==> src/rtl/ebi_vram_arbiter_if.sv <==
// Bundles the EBI pins, renderer read port and VRAM port of the VRAM arbiter.
// The slave side is the arbiter. The master side is the MCU/renderer/VRAM environment.
interface ebi_vram_arbiter_if #(
  parameter int ADDR_W     = 16,
  parameter int DATA_W     = 16,
  parameter int FIFO_DEPTH = 4
);
  localparam int LVL_W = $clog2(FIFO_DEPTH) + 1;

  logic [ADDR_W-1:0] EBI_AD;
  logic              EBI_ALE;
  logic              EBI_CS;
  logic              EBI_WE;

  logic              rd_req;
  logic [ADDR_W-1:0] rd_addr;
  logic              rd_gnt;
  logic              rd_valid;
  logic [DATA_W-1:0] rd_data;

  logic              mem_en;
  logic              mem_we;
  logic [ADDR_W-1:0] mem_addr;
  logic [DATA_W-1:0] mem_wdata;
  logic [DATA_W-1:0] mem_rdata;

  logic [LVL_W-1:0]  fifo_level;
  logic              wr_overflow;

  modport slave (
    input  EBI_AD, EBI_ALE, EBI_CS, EBI_WE,
    input  rd_req, rd_addr, mem_rdata,
    output rd_gnt, rd_valid, rd_data,
    output mem_en, mem_we, mem_addr, mem_wdata,
    output fifo_level, wr_overflow
  );

  modport master (
    output EBI_AD, EBI_ALE, EBI_CS, EBI_WE,
    output rd_req, rd_addr, mem_rdata,
    input  rd_gnt, rd_valid, rd_data,
    input  mem_en, mem_we, mem_addr, mem_wdata,
    input  fifo_level, wr_overflow
  );
endinterface

==> src/rtl/ebi_vram_arbiter.sv <==
// Shares a single-port VRAM between the MCU EBI write path and the renderer's
// read port. EBI writes are synchronised, queued in a small FIFO and slotted
// into cycles the renderer leaves idle. A starvation counter forces a write
// through when the renderer has kept the port busy for too long.
module ebi_vram_arbiter #(
  parameter int ADDR_W       = 16,
  parameter int DATA_W       = 16,
  parameter int FIFO_DEPTH   = 4,
  parameter int STARVE_LIMIT = 8
) (
  input  logic               clk_100m,
  input  logic               btn_rst,
  ebi_vram_arbiter_if.slave  bus
);
  localparam int PTR_W = $clog2(FIFO_DEPTH);
  localparam int LVL_W = PTR_W + 1;
  localparam int CNT_W = $clog2(STARVE_LIMIT + 1);
  localparam int ENT_W = ADDR_W + DATA_W;

  localparam logic [LVL_W-1:0] FULL_LVL   = LVL_W'(FIFO_DEPTH);
  localparam logic [CNT_W-1:0] STARVE_MAX = CNT_W'(STARVE_LIMIT);

  function automatic logic [CNT_W-1:0] sat_inc(input logic [CNT_W-1:0] v);
    return (v == STARVE_MAX) ? v : v + 1'b1;
  endfunction

  logic              ale_p0, ale_p1, ale_p2;
  logic              cs_p0, cs_p1;
  logic              we_p0, we_p1, we_p2;
  logic [ADDR_W-1:0] ad_p0, ad_p1;
  logic              ale_fall, we_fall;
  logic [ADDR_W-1:0] addr_q;

  logic [ENT_W-1:0]  fifo_mem [FIFO_DEPTH];
  logic [PTR_W-1:0]  wr_idx, rd_idx;
  logic [LVL_W-1:0]  level;
  logic              overflow;
  logic              empty, full, push_ok;
  logic [ENT_W-1:0]  head;

  logic [CNT_W-1:0]  starve_cnt;
  logic              force_w, rd_gnt_p0, wr_go_p0;

  logic              mem_en_p1, mem_we_p1;
  logic [ADDR_W-1:0] mem_addr_p1;
  logic [DATA_W-1:0] mem_wdata_p1;
  logic              vld_p1, vld_p2;

  // ---- EBI synchronisers: stage 1/2 resolve metastability, stage 3 is the edge reference
  always_ff @(posedge clk_100m) begin
    if (btn_rst) begin
      ale_p0 <= 1'b1;
      ale_p1 <= 1'b1;
      ale_p2 <= 1'b1;
      cs_p0  <= 1'b1;
      cs_p1  <= 1'b1;
      we_p0  <= 1'b1;
      we_p1  <= 1'b1;
      we_p2  <= 1'b1;
      ad_p0  <= '0;
      ad_p1  <= '0;
    end else begin
      ale_p0 <= bus.EBI_ALE;
      ale_p1 <= ale_p0;
      ale_p2 <= ale_p1;
      cs_p0  <= bus.EBI_CS;
      cs_p1  <= cs_p0;
      we_p0  <= bus.EBI_WE;
      we_p1  <= we_p0;
      we_p2  <= we_p1;
      ad_p0  <= bus.EBI_AD;
      ad_p1  <= ad_p0;
    end
  end

  // Strobe edges only count while the chip is selected.
  assign ale_fall = ale_p2 & ~ale_p1 & ~cs_p1;
  assign we_fall  = we_p2 & ~we_p1 & ~cs_p1;

  // ---- Address latch: holds the last ALE-captured address for every following write
  always_ff @(posedge clk_100m) begin
    if (btn_rst) begin
      addr_q <= '0;
    end else if (ale_fall) begin
      addr_q <= ad_p1;
    end
  end

  // ---- Write FIFO: a push into a full queue survives only if the head leaves the same cycle
  assign empty   = (level == '0);
  assign full    = (level == FULL_LVL);
  assign push_ok = we_fall && (!full || wr_go_p0);
  assign head    = fifo_mem[rd_idx];

  always_ff @(posedge clk_100m) begin
    if (btn_rst) begin
      wr_idx   <= '0;
      rd_idx   <= '0;
      level    <= '0;
      overflow <= 1'b0;
    end else begin
      if (push_ok) begin
        wr_idx <= wr_idx + 1'b1;
      end
      if (wr_go_p0) begin
        rd_idx <= rd_idx + 1'b1;
      end
      case ({push_ok, wr_go_p0})
        2'b10:   level <= level + 1'b1;
        2'b01:   level <= level - 1'b1;
        default: level <= level;
      endcase
      if (we_fall && !push_ok) begin
        overflow <= 1'b1;
      end
    end
  end

  always_ff @(posedge clk_100m) begin
    if (push_ok) begin
      fifo_mem[wr_idx] <= {addr_q, DATA_W'(ad_p1)};
    end
  end

  // ---- Arbitration (cycle N): renderer wins unless a queued write has starved long enough
  always_comb begin
    force_w   = (starve_cnt == STARVE_MAX) && !empty;
    rd_gnt_p0 = bus.rd_req && !force_w;
    wr_go_p0  = !empty && !rd_gnt_p0;
  end

  always_ff @(posedge clk_100m) begin
    if (btn_rst) begin
      starve_cnt <= '0;
    end else if (empty || wr_go_p0) begin
      starve_cnt <= '0;
    end else if (rd_gnt_p0) begin
      starve_cnt <= sat_inc(starve_cnt);
    end
  end

  // ---- Memory port (cycle N+1) and read-valid return (cycle N+2)
  always_ff @(posedge clk_100m) begin
    if (btn_rst) begin
      mem_en_p1    <= 1'b0;
      mem_we_p1    <= 1'b0;
      mem_addr_p1  <= '0;
      mem_wdata_p1 <= '0;
      vld_p1       <= 1'b0;
      vld_p2       <= 1'b0;
    end else begin
      mem_en_p1 <= rd_gnt_p0 || wr_go_p0;
      mem_we_p1 <= wr_go_p0;
      vld_p1    <= rd_gnt_p0;
      vld_p2    <= vld_p1;
      if (rd_gnt_p0) begin
        mem_addr_p1 <= bus.rd_addr;
      end else if (wr_go_p0) begin
        mem_addr_p1  <= head[ENT_W-1:DATA_W];
        mem_wdata_p1 <= head[DATA_W-1:0];
      end
    end
  end

  assign bus.rd_gnt      = rd_gnt_p0;
  assign bus.rd_valid    = vld_p2;
  assign bus.rd_data     = bus.mem_rdata;
  assign bus.mem_en      = mem_en_p1;
  assign bus.mem_we      = mem_we_p1;
  assign bus.mem_addr    = mem_addr_p1;
  assign bus.mem_wdata   = mem_wdata_p1;
  assign bus.fifo_level  = level;
  assign bus.wr_overflow = overflow;

endmodule

==> src/flat_wrapper.sv <==
// flat-port wrapper written by rule: the top's interface ports become plain ports
module ebi_vram_arbiter_flat 
#(
  parameter int ADDR_W       = 16,
  parameter int DATA_W       = 16,
  parameter int FIFO_DEPTH   = 4,
  parameter int STARVE_LIMIT = 8
)
  (clk_100m, btn_rst, bus_EBI_AD, bus_EBI_ALE, bus_EBI_CS, bus_EBI_WE, bus_rd_req, bus_rd_addr, bus_mem_rdata, bus_rd_gnt, bus_rd_valid, bus_rd_data, bus_mem_en, bus_mem_we, bus_mem_addr, bus_mem_wdata, bus_fifo_level, bus_wr_overflow);
  ebi_vram_arbiter_if #(.ADDR_W(ADDR_W), .DATA_W(DATA_W), .FIFO_DEPTH(FIFO_DEPTH)) bus_i ();
  input  logic clk_100m;
  input  logic btn_rst;
  input wire logic [$bits(bus_i.EBI_AD)-1:0] bus_EBI_AD;
  input wire logic [$bits(bus_i.EBI_ALE)-1:0] bus_EBI_ALE;
  input wire logic [$bits(bus_i.EBI_CS)-1:0] bus_EBI_CS;
  input wire logic [$bits(bus_i.EBI_WE)-1:0] bus_EBI_WE;
  input wire logic [$bits(bus_i.rd_req)-1:0] bus_rd_req;
  input wire logic [$bits(bus_i.rd_addr)-1:0] bus_rd_addr;
  input wire logic [$bits(bus_i.mem_rdata)-1:0] bus_mem_rdata;
  output wire logic [$bits(bus_i.rd_gnt)-1:0] bus_rd_gnt;
  output wire logic [$bits(bus_i.rd_valid)-1:0] bus_rd_valid;
  output wire logic [$bits(bus_i.rd_data)-1:0] bus_rd_data;
  output wire logic [$bits(bus_i.mem_en)-1:0] bus_mem_en;
  output wire logic [$bits(bus_i.mem_we)-1:0] bus_mem_we;
  output wire logic [$bits(bus_i.mem_addr)-1:0] bus_mem_addr;
  output wire logic [$bits(bus_i.mem_wdata)-1:0] bus_mem_wdata;
  output wire logic [$bits(bus_i.fifo_level)-1:0] bus_fifo_level;
  output wire logic [$bits(bus_i.wr_overflow)-1:0] bus_wr_overflow;
  assign bus_i.EBI_AD = bus_EBI_AD;
  assign bus_i.EBI_ALE = bus_EBI_ALE;
  assign bus_i.EBI_CS = bus_EBI_CS;
  assign bus_i.EBI_WE = bus_EBI_WE;
  assign bus_i.rd_req = bus_rd_req;
  assign bus_i.rd_addr = bus_rd_addr;
  assign bus_i.mem_rdata = bus_mem_rdata;
  assign bus_rd_gnt = bus_i.rd_gnt;
  assign bus_rd_valid = bus_i.rd_valid;
  assign bus_rd_data = bus_i.rd_data;
  assign bus_mem_en = bus_i.mem_en;
  assign bus_mem_we = bus_i.mem_we;
  assign bus_mem_addr = bus_i.mem_addr;
  assign bus_mem_wdata = bus_i.mem_wdata;
  assign bus_fifo_level = bus_i.fifo_level;
  assign bus_wr_overflow = bus_i.wr_overflow;
  ebi_vram_arbiter #(.ADDR_W(ADDR_W), .DATA_W(DATA_W), .FIFO_DEPTH(FIFO_DEPTH), .STARVE_LIMIT(STARVE_LIMIT)) u_core (.clk_100m(clk_100m), .btn_rst(btn_rst), .bus(bus_i));
endmodule
==> config.mk <==
export PLATFORM = ihp-sg13g2
export DESIGN_NAME = ebi_vram_arbiter_flat
export DESIGN_NICKNAME = d
export VERILOG_FILES = /design/src/rtl/ebi_vram_arbiter_if.sv /design/src/rtl/ebi_vram_arbiter.sv /design/src/flat_wrapper.sv
export SDC_FILE = /design/constraint.sdc
export NUM_CORES = 1
export LEC_CHECK = 0
export BUFFER_PORTS_ARGS = -buffer_cell sg13g2_buf_2
export CAP_MARGIN = 20
export CORE_AREA = 24 24 237 240
export CTS_CLUSTER_DIAMETER = 50
export DETAILED_ROUTE_END_ITERATION = 10
export DIE_AREA = 0 0 261 264
export GPL_TIMING_DRIVEN = 0
export SYNTH_ARGS = -nofsm -noshare
export SYNTH_HDL_FRONTEND = slang
export SYNTH_SLANG_ARGS = --single-unit
==> constraint.sdc <==
create_clock -name clk_100m -period 1.68 [get_ports clk_100m]
set_input_delay 0.252 -clock clk_100m [delete_from_list [all_inputs] [get_ports clk_100m]]
set_output_delay 0.252 -clock clk_100m [all_outputs]
set_load 0.02 [all_outputs]
==> results of run 1 <==
cell type report:
class	instances	share of cell area
flip-flops and latches	234	0.490
multi-input cells	419	0.250
clock buffers	55	0.0927
tie cells	234	0.0726
repair buffers	152	0.0628
plain buffers	63	0.0269
clock inverters	14	0.00372
inverters	4	0.000931
cells in the final DEF (no fill, tap or decap), types with 6 or more instances in the layout:
master and count:
mux4_1 32, a22oi_1 16, buf_2 119, nor3_2 6, or2_1 9, inv_1 14
tiehi 234, nand2_1 99, buf_1 74, nor2_1 17, nand2b_1 6, nor2b_1 35
buf_8 33, mux2_1 128, buf_16 40, a21oi_1 37, dfrbpq_1 233
what timing repair did:
action | CTS | global route
hold buffers | 0 | 0
pin swaps | 6 | 5
resized for setup | 20 | 22
setup buffers | 18 | 6
cloned | 0 | 0
endpoints found under the setup margin | 113 | 120
critical path: stages (launching register included):
cell	delay, ns
dfrbpq_1	0.20
or2_1	0.13
o21ai_1	0.19
o21ai_1	0.16
buf_4	0.12
buf_2	0.09
nor3_2	0.11
buf_2	0.12
buf_8	0.08
buf_4	0.12
mux2_1	0.17
cell families (layout without fill, tap and decap cells):
kind of cell	Yosys count	count (layout)
AOI/OAI and AO/OA	61	61
muxes	160	160
buffers and inverters	69	288
xor gates and xnor gates	8	8
and+or+nand+nor	190	190
other	1	234
DFF	234	234
per-layer routing:
layer,vias to the layer above,routed length (µm),global-route usage,part of all wire
Metal1,3377,-,-,-
Metal2,2708,18200,0.160,0.54
Metal3,56,15100,0.105,0.45
Metal4,0,353,0,0.010
Metal5,-,0,0,0
state kept, by name, summed over array words and instances (netlist names), 2 cells and up, named ones only:
signal and flops:
u_core.fifo_mem 128, u_core.ad_p0 16, u_core.ad_p1 16, u_core.addr_q 16
u_core.bus.mem_addr 16, u_core.bus.mem_wdata 16, u_core.starve_cnt 4, u_core.bus.fifo_level 3
u_core.rd_idx 2, u_core.wr_idx 2
per-stage QoR:
stage	total power, mW	instances
finish	14.0	1175
global placement	8.07	1047
floorplan	7.95	956
CTS	14.1	1171
global route	14.3	1175
detailed placement	8.08	1084
report_power, final:
group / switching (mW) / internal, mW / total [mW]
clock: 1.87 / 4.13 / 5.99
combinational: 0.189 / 0.148 / 0.337
sequential: 0.0405 / 7.66 / 7.70
path summary, 6_finish.rpt:
check                      endpoint  cells after the start
max          u_core.fifo_mem[0][29]                     10
min                 u_core.ad_p0[1]                      2
max reg2reg  u_core.fifo_mem[0][29]                     10
min reg2reg         u_core.ad_p1[5]                      1
==> results.tsv, run 1 <==
stage	metric	value	unit
drt	drc_errors	0	
yosys	synthMuxAreaShare	0.197	
floorplanning	tap_cells	0	
finish	design_area	23400	µm²
floorplanning	ios	110	
yosys	synth_xor_area_frac	0.00646	
setup_path	critPathRequiredTime	1.86	ns
finish	multiInputGateArea	5840	µm²
clock_tree	clk_latency	0.30	ns
sta	period_needed	1.63	ns
setup_path	ff2ff_setup_slack	0.05	ns
clock_tree	cts_tree	done	
grt	grt_antenna_before_repair	0	
drt	vias_per_cell	5.23	
placement	io_buffers	91	
yosys	ys_types	31	
sta	drv_fanout	0	
floorplanning	rows	56	
finish	regArea	11500	µm²
floorplanning	die_x	261	µm
yosys	yosysWarnings	1	
yosys	synth_compound_area_frac	0.0331	
placement	hpwl	25.4	mm
setup_path	r2r-start	u_core.starve_cnt[1]	
setup_path	critical_path_class	flip-flop to flip-flop	
sta	slew_viol_final	0	
yosys	synth_comb_area_leader	multiplexers	
drt	drt-pass1-iter-count	4	
clock_tree	clk_pin_slew	0.02	ns
setup_path	critPathMaxFanout	8	
yosys	synthesis.area	18000	µm²
sta	fin_ws	0.0508	ns
min_path	hold_path.class	primary input to flip-flop	
yosys	synthTopCellsByArea	dfrbpq_1, mux2_1, mux4_1, nand2_1, a21oi_1	
yosys	synth_area_per_cell	24.8	µm²
drt	final_antenna_net_count	0	
finish	finalNetCount	1205	
finish	area_growth	30.2	%
placement	routabilityCongestion	0.553	
sta	hold_slack	0.0968	ns
flow_run	max_cap_viol_count	0	
setup_path	cp-end-kind	flip-flop	
power	p_per_area	600	nW/µm²
finish	fin_util	0.520	
sta	skew	0.00540	ns
clock_tree	clk_path_buf_depth	3	
finish	final.fill_count	2409	
grt	grt_pass1_wl	50.2	mm
finish	antenna_cells	0	
yosys	yosysMostFrequentCell	dfrbpq_1	
floorplanning	coreArea	45000	µm²
yosys	synth_simple_gate_area_frac	0.0877	
drt	routedWlPerCell	28.7	µm
yosys	ys_seq_elements	234	
power	ir_drop	17.1	mV
min_path	min_from	bus_EBI_AD[1]	
yosys	synth_commonest_cells	dfrbpq_1, mux2_1, nand2_1	
sta	slew_headroom	0.698	
sta	period_share	0.970	
yosys	syn_inst	723	
placement	pre_cts_slack	-0.182	ns
sta	finalHoldViolCount	0	
sta	max_freq	614	MHz
sta	worst_pin_slew	0.757	ns
yosys	post-synth-top-area-cell	dfrbpq_1	
drt	drt_iter0_drc	298	
clock_tree	cts_buffers	43	
floorplanning	start_util	0.399	
power	p_leak	1510	nW
yosys	synth_top_area_frac	0.638	
setup_path	crit_arrival	1.81	ns
setup_path	startpoint_type	flip-flop	
yosys	synth-seq-area-share	0.638	
floorplanning	dieArea	68900	µm²
floorplanning	die_height	264	µm
clock_tree	h-tree-depth	3	
grt	track_usage	0.0648	
grt	grt_pass1_vias	6696	
sta	tns	0	ns
drt	via_count	6141	
clock_tree	root_buffer	buf_8	
drt	routed_wl	33.7	mm
placement	dpl_cell_area	20700	µm²
run_status	status	complete, no violations	
grt	grt_max_degree	9	
grt	grt_overflow	0	
yosys	synthFlopType	dfrbpq_1	
finish	drive_gt1_frac	0.179	
clock_tree	cts.sink_count	234	
setup_path	worstSetupStartpoint	u_core.starve_cnt[1]	
sta	setup_violations	0	
Note: power is estimated with default switching activity, not from simulation.
==> inputs of run 2 (changes only) <==
==> constraint.sdc (replaced) <==
create_clock -name clk_100m -period 1.68 [get_ports clk_100m]
set_input_delay 0.252 -clock clk_100m [delete_from_list [all_inputs] [get_ports clk_100m]]
set_output_delay 0.252 -clock clk_100m [all_outputs]
set_load 0.1 [all_outputs]
==> results.tsv, run 2 (synthesis results as in run 1) <==
stage	metric	value	unit	change
floorplanning	start_util	0.399		unchanged
sta	setup_violations	0		unchanged
finish	area_growth	30.9	%	
drt	routed_wl	33.6	mm	-0.30%
clock_tree	clk_latency	0.31	ns	about the same
sta	skew	0.00653	ns	+0.00113 ns
setup_path	crit_arrival	1.80	ns	about the same
placement	io_buffers	91		unchanged
drt	routedWlPerCell	28.6	µm	-0.22%
floorplanning	die_x	261	µm	unchanged
finish	largest_reg_flops	128		unchanged
grt	grt_pass1_vias	6627		-1.0%
finish	drive_gt1_frac	0.182		+0.00356
drt	drt_iter0_drc	277		-7.0%
power	p_per_area	615	nW/µm²	+2.5%
clock_tree	h-tree-depth	3		unchanged
sta	tns	0	ns	unchanged
sta	finalHoldViolCount	0		unchanged
clock_tree	cts_buffers	48		+12%
clock_tree	clk_pin_slew	0.02	ns	about the same
run_status	status	complete, no violations		
clock_tree	root_buffer	buf_8		
floorplanning	coreArea	45000	µm²	unchanged
placement	hpwl	25.2	mm	-0.74%
sta	max_freq	619	MHz	+0.92%
grt	track_usage	0.0646		-0.000208
clock_tree	clk_path_buf_depth	3		unchanged
clock_tree	cts_hold_buf	0		unchanged
finish	final_cell_mix	dfrbpq_1, tiehi, mux2_1, buf_2, nand2_1		
sta	period_share	0.961		-0.00886
sta	worst_pin_slew	0.736	ns	-0.0205 ns
floorplanning	rows	56		unchanged
finish	fin_util	0.522		+0.00270
placement	routabilityCongestion	0.545		-1.4%
flow_run	max_cap_viol_count	0		unchanged
finish	final.fill_count	2385		-1.0%
grt	grt_overflow	0		unchanged
setup_path	critPathMaxFanout	8		unchanged
sta	drv_fanout	0		unchanged
min_path	hold_path.class	primary input to flip-flop		
power	p_leak	1510	nW	about the same
setup_path	cp-end-kind	flip-flop		
finish	finalNetCount	1202		-0.25%
drt	via_count	6053		-1.4%
setup_path	startpoint_type	flip-flop		
clock_tree	cts_tree	done		
setup_path	critPathRequiredTime	1.86	ns	about the same
floorplanning	dieArea	68900	µm²	unchanged
drt	drc_errors	0		unchanged
grt	grt_max_degree	9		unchanged
floorplanning	tap_cells	0		unchanged
clock_tree	cts.sink_count	234		unchanged
sta	period_needed	1.61	ns	-0.0149 ns
sta	slew_headroom	0.706		+0.00819
power	ir_drop	6.10	mV	-64%
sta	grt_setup_unrepaired	yes		
setup_path	critical_path_class	flip-flop to flip-flop		
floorplanning	ios	110		unchanged
sta	slew_viol_final	0		unchanged
drt	vias_per_cell	5.16		-1.3%
finish	top_register	u_core.fifo_mem		
floorplanning	die_height	264	µm	unchanged
grt	grt_pass1_wl	50.0	mm	-0.34%
grt	grt_antenna_before_repair	0		unchanged
finish	antenna_cells	0		unchanged
drt	drt-pass1-iter-count	4		unchanged
drt	final_antenna_net_count	0		unchanged
## run 2: cell types whose count changed in the layout (fill, tap and decap cells not counted), sizes merged
cell and delta:
inv +4, buf -5
## run 2: layout make-up
type	instances	area [µm²]	share of cell area
Timing Repair Buffer	144	1440	0.0612
Inverter	4	21.8	0.000926
Clock buffer	58	2280	0.0971
Tie cell	234	1700	0.0722
Multi-Input combinational cell	419	5850	0.249
Clock inverter	18	123	0.00525
Sequential cell	234	11500	0.488
Buffer	63	630	0.0268
## run 2: path summary, 6_finish.rpt
kind | start | endpoint | slack (ns) | cells past startpoint
max | u_core.starve_cnt[0] | u_core.fifo_mem[2][6] | 0.07 | 9
min | bus_EBI_AD[10] | u_core.ad_p0[10] | 0.1 | 2
max reg2reg | u_core.starve_cnt[0] | u_core.fifo_mem[2][6] | 0.07 | 9
min reg2reg | u_core.vld_p1 | u_core.bus.rd_valid | 0.25 | 1
## run 2: repair_timing
| action | 4_1_cts | 5_1_grt |
|---|---|---|
| setup buffers | 11 | 5 |
| pin swaps | 6 | 3 |
| gates cloned | 0 | 0 |
| endpoints found under the setup margin | 113 | 118 |
| resized for setup | 19 | 24 |
## run 2: critical path, cell delays in order (launching register included)
cell and delay (ns):
dfrbpq_1 0.21, or2_1 0.14, o21ai_1 0.18, o21ai_1 0.16, buf_4 0.13, nor3_2 0.14, buf_2 0.14, buf_8 0.08
buf_4 0.13, mux2_1 0.18
## run 2: through the flow
step                      instance area [µm²]  hold slack [ns]  total power [mW]  instances  setup slack (ns)
after floorplan                         19700            0.246              8.08        956            0.0321
after global placement                  20500            0.248              8.19       1047            0.0864
after detailed placement                20800            0.248              8.21       1084            -0.238
after CTS                               23300           0.0719              14.5       1171           0.00426
after global routing                    23500           0.0567              14.8       1174           -0.0302
final                                   23500           0.0975              14.5       1174            0.0657
## run 2: power breakdown
part / switching [mW] / internal (mW) / total [mW]
clock: 1.93 / 4.36 / 6.29
combinational: 0.313 / 0.149 / 0.463
sequential: 0.0414 / 7.66 / 7.70
total: 2.29 / 12.2 / 14.5
## run 2: metal layers
layer   routed length [µm]  global-route usage  share of wire
Metal2               17900               0.155           0.53
Metal3               15500               0.108           0.46
Metal4                 176                   0         0.0052
Metal5                   0                   0              0
